`src/rtl/frame_rx_pkg.sv`:
```
// Shared types and constants for the serial frame receiver: FSM states,
// CRC-16/CCITT-FALSE constants, header byte positions and a bytewise CRC step.
package frame_rx_pkg;

    typedef enum logic [2:0] {
        ST_IDLE,
        ST_HEAD,
        ST_BODY,
        ST_CRC,
        ST_DONE
    } state_t;

    localparam logic [15:0] CRC_POLY = 16'h1021;
    localparam logic [15:0] CRC_INIT = 16'hFFFF;

    // Header byte positions, sized for the 17-bit index arithmetic.
    localparam logic [16:0] IDX_INFO   = 17'd0;
    localparam logic [16:0] IDX_SEG    = 17'd1;
    localparam logic [16:0] IDX_LEN_HI = 17'd2;
    localparam logic [16:0] IDX_LEN_LO = 17'd3;

    function automatic logic [15:0] crc16_byte(input logic [15:0] crc, input logic [7:0] d);
        logic [15:0] c;
        c = crc ^ {d, 8'h00};
        for (int i = 0; i < 8; i++) begin
            c = c[15] ? ({c[14:0], 1'b0} ^ CRC_POLY) : {c[14:0], 1'b0};
        end
        return c;
    endfunction

endpackage

```
`src/rtl/frame_crc16.sv`:
```
// Byte-wide CRC-16/CCITT-FALSE engine: synchronous clear to the init value,
// one byte folded in per enabled cycle.
module frame_crc16
    import frame_rx_pkg::*;
(
    input  logic        i_clk,
    input  logic        i_rst_n,
    input  logic        i_clr,
    input  logic        i_en,
    input  logic [7:0]  i_data,
    output logic [15:0] o_crc
);

    always_ff @(posedge i_clk or negedge i_rst_n) begin
        if (!i_rst_n) begin
            o_crc <= CRC_INIT;
        end else if (i_clr) begin
            o_crc <= CRC_INIT;
        end else if (i_en) begin
            o_crc <= crc16_byte(o_crc, i_data);
        end
    end

endmodule

```
`src/rtl/frame_rx_parser.sv`:
```
// Serial frame receiver: assembles bytes, tracks header/body/CRC, emits payload
// bytes and result pulses. Define FRAME_RX_STATS_EN to build the ok/err counters.
module frame_rx_parser
    import frame_rx_pkg::*;
#(
    parameter int MAX_LEN   = 1024,
    parameter int HDR_LEN   = 21,
    parameter int PTYPE_IDX = 21,
    parameter int LSB_FIRST = 0
) (
    input  logic        i_clk,
    input  logic        i_rst_n,
    input  logic        i_data_en,
    input  logic        i_bit_vld,
    input  logic        i_data_in,
    output logic [7:0]  o_byte_data,
    output logic        o_byte_valid,
    output logic        o_sof,
    output logic        o_eof,
    output logic        o_crc_ok,
    output logic        o_crc_err,
    output logic        o_len_err,
    output logic [7:0]  o_info_type,
    output logic [7:0]  o_para_type,
    output logic [15:0] o_frame_len,
    output logic [15:0] o_ok_cnt,
    output logic [15:0] o_err_cnt
);

    localparam int CW = $clog2(MAX_LEN) + 1;

    state_t        state, state_nxt;
    logic          en_d, en_rise, active, aborting;
    logic          bit_take, byte_done, len_bad, crc_clr, crc_en;
    logic [2:0]    bit_cnt;
    logic [CW-1:0] byte_cnt;
    logic [7:0]    sh, nxt_byte, len_hi, rx_crc_hi;
    logic [16:0]   idx17, len17, last_body, last_idx;
    logic [15:0]   crc;

    assign active    = state inside {ST_HEAD, ST_BODY, ST_CRC};
    assign en_rise   = i_data_en & ~en_d;
    assign aborting  = active & ~i_data_en;
    assign bit_take  = active & i_data_en & i_bit_vld;
    assign byte_done = bit_take & (bit_cnt == 3'd7);
    assign nxt_byte  = (LSB_FIRST != 0) ? {i_data_in, sh[7:1]} : {sh[6:0], i_data_in};
    assign idx17     = 17'(byte_cnt);
    assign len17     = {1'b0, len_hi, nxt_byte};
    assign len_bad   = ((len17 + 17'd4) < 17'(HDR_LEN)) || ((len17 + 17'd6) > 17'(MAX_LEN));
    assign crc_clr   = (state == ST_IDLE) & en_rise;
    assign crc_en    = byte_done & (state inside {ST_HEAD, ST_BODY});

    frame_crc16 u_crc (
        .i_clk   (i_clk),
        .i_rst_n (i_rst_n),
        .i_clr   (crc_clr),
        .i_en    (crc_en),
        .i_data  (nxt_byte),
        .o_crc   (crc)
    );

    always_ff @(posedge i_clk or negedge i_rst_n) begin
        if (!i_rst_n) state <= ST_IDLE;
        else          state <= state_nxt;
    end

    always_comb begin
        state_nxt = state;
        case (state)
            ST_IDLE: if (en_rise) state_nxt = ST_HEAD;
            ST_HEAD: begin
                if (!i_data_en)
                    state_nxt = ST_IDLE;
                else if (byte_done && idx17 == IDX_LEN_LO)
                    state_nxt = len_bad ? ST_DONE : ((len17 == 17'd0) ? ST_CRC : ST_BODY);
            end
            ST_BODY: begin
                if (!i_data_en)                             state_nxt = ST_IDLE;
                else if (byte_done && idx17 == last_body)   state_nxt = ST_CRC;
            end
            ST_CRC: begin
                if (!i_data_en)                             state_nxt = ST_IDLE;
                else if (byte_done && idx17 == last_idx)    state_nxt = ST_DONE;
            end
            ST_DONE: if (!i_data_en) state_nxt = ST_IDLE;
            default: state_nxt = ST_IDLE;
        endcase
    end

    always_ff @(posedge i_clk or negedge i_rst_n) begin
        if (!i_rst_n) begin
            // en_d resets high so a gate held high across reset is not a new frame
            en_d         <= 1'b1;
            bit_cnt      <= '0;
            byte_cnt     <= '0;
            sh           <= '0;
            len_hi       <= '0;
            rx_crc_hi    <= '0;
            last_body    <= '0;
            last_idx     <= '0;
            o_byte_data  <= '0;
            o_byte_valid <= 1'b0;
            o_sof        <= 1'b0;
            o_eof        <= 1'b0;
            o_crc_ok     <= 1'b0;
            o_crc_err    <= 1'b0;
            o_len_err    <= 1'b0;
            o_info_type  <= '0;
            o_para_type  <= '0;
            o_frame_len  <= '0;
        end else begin
            en_d         <= i_data_en;
            o_byte_valid <= 1'b0;
            o_sof        <= 1'b0;
            o_eof        <= 1'b0;
            o_crc_ok     <= 1'b0;
            o_crc_err    <= 1'b0;
            o_len_err    <= aborting;

            if (crc_clr) begin
                bit_cnt  <= '0;
                byte_cnt <= '0;
                sh       <= '0;
            end else if (bit_take) begin
                bit_cnt <= bit_cnt + 3'd1;
                sh      <= nxt_byte;
                if (byte_done) byte_cnt <= byte_cnt + CW'(1);
            end

            if (byte_done) begin
                case (state)
                    ST_HEAD: begin
                        if (idx17 == IDX_INFO)   o_info_type <= nxt_byte;
                        if (idx17 == IDX_LEN_HI) len_hi      <= nxt_byte;
                        if (idx17 == IDX_LEN_LO) begin
                            o_frame_len <= len17[15:0];
                            last_body   <= len17 + 17'd3;
                            last_idx    <= len17 + 17'd5;
                            o_len_err   <= len_bad;
                        end
                    end
                    ST_BODY: begin
                        if (idx17 >= 17'(HDR_LEN)) begin
                            o_byte_valid <= 1'b1;
                            o_byte_data  <= nxt_byte;
                            o_sof        <= (idx17 == 17'(HDR_LEN));
                            o_eof        <= (idx17 == last_body);
                        end
                    end
                    ST_CRC: begin
                        if (idx17 == last_idx) begin
                            o_crc_ok  <= ({rx_crc_hi, nxt_byte} == crc);
                            o_crc_err <= ({rx_crc_hi, nxt_byte} != crc);
                        end else begin
                            rx_crc_hi <= nxt_byte;
                        end
                    end
                    default: ;
                endcase
                if (idx17 == 17'(PTYPE_IDX)) o_para_type <= nxt_byte;
            end
        end
    end

`ifdef FRAME_RX_STATS_EN
    always_ff @(posedge i_clk or negedge i_rst_n) begin
        if (!i_rst_n) begin
            o_ok_cnt  <= '0;
            o_err_cnt <= '0;
        end else begin
            if (o_crc_ok && o_ok_cnt != 16'hFFFF)
                o_ok_cnt <= o_ok_cnt + 16'd1;
            if ((o_crc_err || o_len_err) && o_err_cnt != 16'hFFFF)
                o_err_cnt <= o_err_cnt + 16'd1;
        end
    end
`else
    assign o_ok_cnt  = '0;
    assign o_err_cnt = '0;
`endif

endmodule

```
`config.mk`:
```
export PLATFORM = asap7
export DESIGN_NAME = frame_rx_parser
export DESIGN_NICKNAME = d
export VERILOG_FILES = /design/src/rtl/frame_rx_pkg.sv /design/src/rtl/frame_crc16.sv /design/src/rtl/frame_rx_parser.sv
export SDC_FILE = /design/constraint.sdc
export NUM_CORES = 1
export LEC_CHECK = 0
export BUFFER_PORTS_ARGS = -buffer_cell BUFx2_ASAP7_75t_R
export CAP_MARGIN = 20
export CORE_MARGIN = 1
export CORE_UTILIZATION = 30
export CORNER = BC
export CTS_CLUSTER_SIZE = 12
export DETAILED_ROUTE_END_ITERATION = 8
export GPL_TIMING_DRIVEN = 0
export PLACE_DENSITY_LB_ADDON = 0.12
export SYNTH_ARGS = -nofsm -noshare
export SYNTH_HDL_FRONTEND = slang
export SYNTH_HIERARCHICAL = 1
export SYNTH_MINIMUM_KEEP_SIZE = 0
export SYNTH_SLANG_ARGS = --single-unit
```
`constraint.sdc`:
```
# times in ps, capacitances in fF
create_clock -name i_clk -period 650 [get_ports i_clk]
set_input_delay 195 -clock i_clk [delete_from_list [all_inputs] [get_ports i_clk]]
set_output_delay 195 -clock i_clk [all_outputs]
set_load 5 [all_outputs]
```
## Word-level counts from Yosys, hierarchy flattened

Cells that the tools add are included.

| operators by class | value |
|---|---|
| $lt $le $gt $ge | 3 |
| mux-type cells | 46 |
| equality and inequality tests | 17 |
| add/subtract/negate cells | 6 |
| bitwise operators | 19 |
| reductions and logical operators | 20 |

Operators by type and width:

| kind | count |
|---|---|
| $mux W13 | 8 |
| $add A16 B3 Y17 const B | 3 |
| $eq A11 B17 Y1 | 2 |
| $logic_not A17 Y1 | 2 |
| $mux W11 | 3 |
| $mux W3 | 11 |
| $mux W16 | 2 |
| $not A3 Y3 | 8 |
| $eq A11 B2 Y1 const B | 2 |
| $mux W1 | 19 |
| $add A16 B2 Y17 const B | 1 |
| $gt A17 B11 Y1 const B | 1 |
| $lt A17 B5 Y1 const B | 1 |
| $eq A16 B16 Y1 | 1 |
| $ne A16 B16 Y1 | 1 |
| $xor A16 B16 Y16 | 1 |
| $pmux W3 S5 | 1 |
| $reduce_and A3 Y1 | 5 |
| $mux W7 | 2 |
| $add A11 B1 Y11 const B | 1 |
| $eq A11 B5 Y1 const B | 1 |
| $ge A11 B5 Y1 const B | 1 |
| $ne A3 B2 Y1 const B | 3 |
| $reduce_bool A2 Y1 | 4 |
| other kinds (13) | 27 |

| storage, ports and cells | value |
|---|---|
| word-level logic and storage cells | 131 |
| flip-flop bits (word level) | 137 |
| output and inout bits | 78 |

## Logic depth before layout (Yosys ltp)

| depth | value |
|---|---|
| depth after elaboration | 19 |
| mapped depth | 10 |

## By module

The synthesis kept the hierarchy.

Modules (own cells, without submodules):

| module | area an instance (sq um) | times used | cells an instance |
|---|---|---|---|
| frame_rx_parser | 101.958 | 1 | 727 |
| frame_crc16 | 14.944 | 1 | 104 |

## Worst setup path after synthesis

Ideal clock, no wire load.

| timing | value |
|---|---|
| path type | input to register |
| start | in i_data_en |
| end | reg byte_cnt[10] |
| cell stages on the path | 8 |
| arrival time | 406.8 ps |
| setup slack | 228.6 ps |
| library setup time | 14.6 ps |
| cells stage by stage | BUFx6f > NAND3x2 > OR4x1 > OR5x1 > OR3x1 > OR4x1 > XOR2x2 > AND2x4 |

| on the way | value |
|---|---|
| word-level cells in the longest chain between the ends | 5 |
| elaborated cells between the ends (all ways) | 9 |
| classes of those cells | 1 x mux; 5 x bitwise; 3 x reduce/logical |

Ends and longest elaborated chain:

| what | line | source |
|---|---|---|
| start, declared | frame_rx_parser.sv:13 | `input logic i_data_en,` |
| $and A1 B1 Y1 (2 in series) | frame_rx_parser.sv:44 | `assign bit_take = active & i_data_en & i_bit_vld;` |
| $and A1 B1 Y1 | frame_rx_parser.sv:45 | `assign byte_done = bit_take & (bit_cnt == 3'd7);` |
| $reduce_bool A2 Y1 (no source line) | n/a |  |
| $reduce_and A2 Y1 (no source line) | n/a |  |
| end signal, assigned | frame_rx_parser.sv:127 | `if (byte_done) byte_cnt <= byte_cnt + CW'(1);` |
| end, declared | frame_rx_parser.sv:36 | `logic [CW-1:0] byte_cnt;` |

Several ways; a longest one is shown, not always the timed one.
A chain may end at the register's enable or synchronous reset.

## Worst setup path after layout

Same ends and word-level chain as after synthesis.

==> flow_summary.rst <==
.. list-table::
   :header-rows: 1

   * - Metric
     - Value
   * - Worst vdd ir
     - 2.15 mV
   * - Per-cell routed wire length
     - around 2.4 um
   * - Die area
     - 473 sq um
   * - Placement Rows
     - 72
   * - Critical path origin
     - i_data_en
   * - Transition time at the pin with the least slew margin
     - around 130 ps
   * - Crit path time final
     - between 300 and 400 ps
   * - Sinks on Clock Net
     - between 100 and 150
   * - Most frequently used cell type in the post-synthesis netlist
     - DFFASRHQNx1_ASAP7_75t_R
   * - Top post-synthesis cells by count
     - DFFASRHQNx1_ASAP7_75t_R, INVx1_ASAP7_75t_R, BUFx2_ASAP7_75t_R
   * - Maximum number of pins on one net before global-route repair
     - 50
   * - Logic depth of the worst register-to-register path
     - 7
   * - Number of buffers on the longest clock path
     - 2
   * - Growth of design area from synthesis to finish
     - 18.2%
   * - Number of levels the H-tree was split into
     - 4
   * - Area of the core
     - roughly 380 sq um
   * - Flop and latch count out of synthesis
     - about 140
   * - Root cell of the clock tree
     - BUFx4_ASAP7_75t_R
   * - Result of the run
     - complete, no violations
   * - Global routing usage on M2
     - 18.4%
   * - Antenna Violating Nets Remaining
     - 0
   * - Ratio of total power to cell area
     - 6600 mW/mm^2
   * - Endpoints failing hold
     - 0
   * - Reg2Reg Launch Point
     - state[2]
   * - Path type of the worst setup path
     - input pin to flip-flop
   * - Leak Pwr
     - 83.0 nW
   * - Worst min-delay path category
     - flip-flop to flip-flop
   * - Cell count after synthesis
     - roughly 830
   * - Headroom to the max-slew limit
     - between 50% and 60%
   * - Period utilization
     - roughly three fifths
   * - Required arrival time at the worst endpoint
     - between 600 and 700 ps
   * - Vias in the first global route
     - 7158
   * - Worst EP arrival
     - 441 ps
   * - Endpoint of the most critical setup path
     - byte_cnt[10]
   * - Worst-skew pair later-pin latency
     - between 60 and 70 ps
   * - Vias per inst
     - around 6.6
   * - Routed vias
     - 8018
   * - Setup repair after global routing missed its margin
     - no
   * - Filler Cells Inserted
     - 1949
   * - Pins over their slew limit
     - 0
   * - Quantity of hold-fixing buffers added after cts
     - 0
   * - Global-route usage over all layers
     - around 7.5%
   * - Reg-to-reg critical path endpoint
     - byte_cnt[10]
   * - Worst Setup End Kind
     - flip-flop
   * - Worst setup slack for register-to-register paths
     - 356 ps
   * - CTS tree
     - done
   * - Synthesized area
     - roughly 120 sq um
   * - Starting Density
     - a little under a third
   * - PortBufs
     - 50
   * - Layout Utilization
     - between 30% and 40%
   * - Proportion of layout cells with a drive suffix above 1
     - between 30% and 40%
   * - Number of buffers inserted by post-CTS setup repair
     - 0
   * - Setup Viol. Count Final
     - 0
   * - GRT busiest layer
     - M2
   * - Max frequency
     - approximately 2.5 GHz
   * - Total negative setup slack
     - 0 ps
   * - Mean Syn Cell Area
     - around 0.14 sq um
   * - Wire length of the first global-routing pass
     - 4.35 mm
   * - Fraction of registers with async set/reset
     - 100%
   * - # IOs
     - a little over 80
   * - Synth area leader
     - DFFASRHQNx1_ASAP7_75t_R
   * - Diodes inserted
     - 0
   * - CTS clk-pin slew, worst paths
     - roughly 12 ps
   * - Die width
     - about 22 um
   * - Synthesis Warnings
     - 33
   * - Max Cap Viol
     - 0
   * - Pre-Repair DR Iteration Count
     - 4
   * - Maximum fanout encountered on the critical timing path
     - 10
   * - Number of nets in the layout
     - 1072
   * - Die outline height
     - about 22 um
   * - Starting DRT DRC Count
     - approximately 150
   * - Top_reg_cell synth
     - DFFASRHQNx1_ASAP7_75t_R
   * - TritonCTS Buffers
     - 17
   * - Overall overflow remaining after global route
     - 0
   * - Detailed-placement wirelength estimate
     - ~2.1 mm
   * - Type of element launching the critical path
     - input pin
   * - M3 Resource Use GR
     - 14.7%
   * - M4 usage in global routing
     - under 10%
   * - Post-Route Skew
     - between 4 and 5 ps
   * - Post-cts resize count
     - 0
   * - Routability cong.
     - 0.544
   * - Yosys cell types
     - 36
   * - DRT Wirelength
     - between 2 and 3 mm
   * - DRC violation count after routing
     - 0
   * - Share of the synthesized area in the top cell type
     - approximately 44%
   * - Part of the Yosys area used for sequential elements
     - 44.1%
   * - Leading post-synthesis cells by cell area
     - DFFASRHQNx1_ASAP7_75t_R, XNOR2x2_ASAP7_75t_R, OA21x2_ASAP7_75t_R, NAND2x1_ASAP7_75t_R, BUFx2_ASAP7_75t_R
[worst min-delay path by stage]
stage	endpoint	depth (start not counted)	from
after floorplan	last_body[16]	1	last_body[16]
after global routing	last_body[16]	1	last_body[16]
after CTS	last_body[16]	1	last_body[16]
after detailed placement	last_body[16]	1	last_body[16]
final	last_body[16]	1	last_body[16]
after global placement	last_body[16]	1	last_body[16]
[layout by cell type (no fill, tap or decap), types with 7 or more instances in the layout]
cell                     instances
AND3x1_ASAP7_75t_R              33
OR4x1_ASAP7_75t_R               14
NOR2x1_ASAP7_75t_R              22
BUFx2_ASAP7_75t_R              134
OAI21x1_ASAP7_75t_R             15
XOR2x2_ASAP7_75t_R              17
AND2x2_ASAP7_75t_R              13
AND4x1_ASAP7_75t_R              19
TIELOx1_ASAP7_75t_R             32
OR2x2_ASAP7_75t_R               14
OR3x1_ASAP7_75t_R               36
AOI21x1_ASAP7_75t_R              8
XNOR2x2_ASAP7_75t_R             46
OA21x2_ASAP7_75t_R              66
OR5x1_ASAP7_75t_R                8
DFFASRHQNx1_ASAP7_75t_R        136
BUFx10_ASAP7_75t_R              16
AO21x1_ASAP7_75t_R              63
AND5x1_ASAP7_75t_R               7
NOR3x1_ASAP7_75t_R               7
XNOR2x1_ASAP7_75t_R             15
TIEHIx1_ASAP7_75t_R            136
NAND2x1_ASAP7_75t_R             76
INVx1_ASAP7_75t_R              101
OA211x2_ASAP7_75t_R             14
[per-layer routing]
layer  up-vias  routed length (um)
M1        2979                   -
M2        4689                1310
M3         295                1420
M4          55                 142
M5           0                  55
M6           0                   0
M7           -                   0
[flip-flops by register name (all words and copies together) (netlist names), 3 cells and up]
| signal | flops |
|---|---|
| len_hi | 8 |
| o_info_type | 8 |
| o_para_type | 8 |
| state | 3 |
| o_frame_len | 16 |
| last_idx | 16 |
| last_body | 17 |
| bit_cnt | 3 |
| u_crc/o_crc | 16 |
| o_byte_data | 8 |
| byte_cnt | 11 |
| rx_crc_hi | 8 |
| sh | 7 |
[stage by stage]
stage / hold WS [ps] / cell area, sq um / instances / power, mW / worst slack (ps)
detailed placement: 38.5 / 133 / 1192 / 0.564 / 197
global route: 39.6 / 138 / 1224 / 0.941 / 254
global placement: 37.7 / 132 / 1190 / 0.565 / 164
finish: 38.6 / 138 / 1224 / 0.912 / 254
floorplan: 36.1 / 124 / 996 / 0.508 / 229
CTS: 38.8 / 138 / 1224 / 0.919 / 260
[layout make-up]
| type | count | area [sq um] | share of cell area (%) |
|---|---|---|---|
| Tie cell | 168 | 7.35 | 5.32 |
| Clock inverter | 4 | 0.306 | 0.222 |
| Tap cell | 144 | 4.20 | 3.04 |
| Multi-Input combinational cell | 504 | 54.3 | 39.3 |
| Inverter | 101 | 4.42 | 3.20 |
| Buffer | 87 | 6.53 | 4.73 |
| Clock buffer | 28 | 5.22 | 3.78 |
| Sequential cell | 136 | 51.6 | 37.3 |
| Timing Repair Buffer | 52 | 4.30 | 3.11 |
[cell families (layout without fill, tap and decap cells)]
kind of cell / count (synthesis) / after routing / share of synthesized area (%)
XOR/XNOR: 78 / 78 / 10.9
buffers and inverters: 188 / 272 / 9.37
AO/OA/AOI/OAI: 173 / 173 / 15.0
other: 3 / 168 / 0.112
flip-flops: 136 / 136 / 44.1
AND/OR/NAND/NOR: 253 / 253 / 20.5
[report_power, final]
part	leakage [nW]	internal [mW]	total [mW]	switching (mW)
clock network	5.07	0.223	0.354	0.132
registers	15.5	0.245	0.258	0.0125
logic	62.4	0.123	0.299	0.176
total	83.0	0.591	0.912	0.320
[critical path, cell delays in order]
cell,delay (ps)
BUFx2_ASAP7_75t_R,13
BUFx6f_ASAP7_75t_R,16
NAND3x2_ASAP7_75t_R,16
OR4x1_ASAP7_75t_R,47
OR5x1_ASAP7_75t_R,44
OR3x1_ASAP7_75t_R,32
OR4x1_ASAP7_75t_R,33
XOR2x2_ASAP7_75t_R,27
AND2x4_ASAP7_75t_R,13
Note: power is estimated with default switching activity, not from simulation.
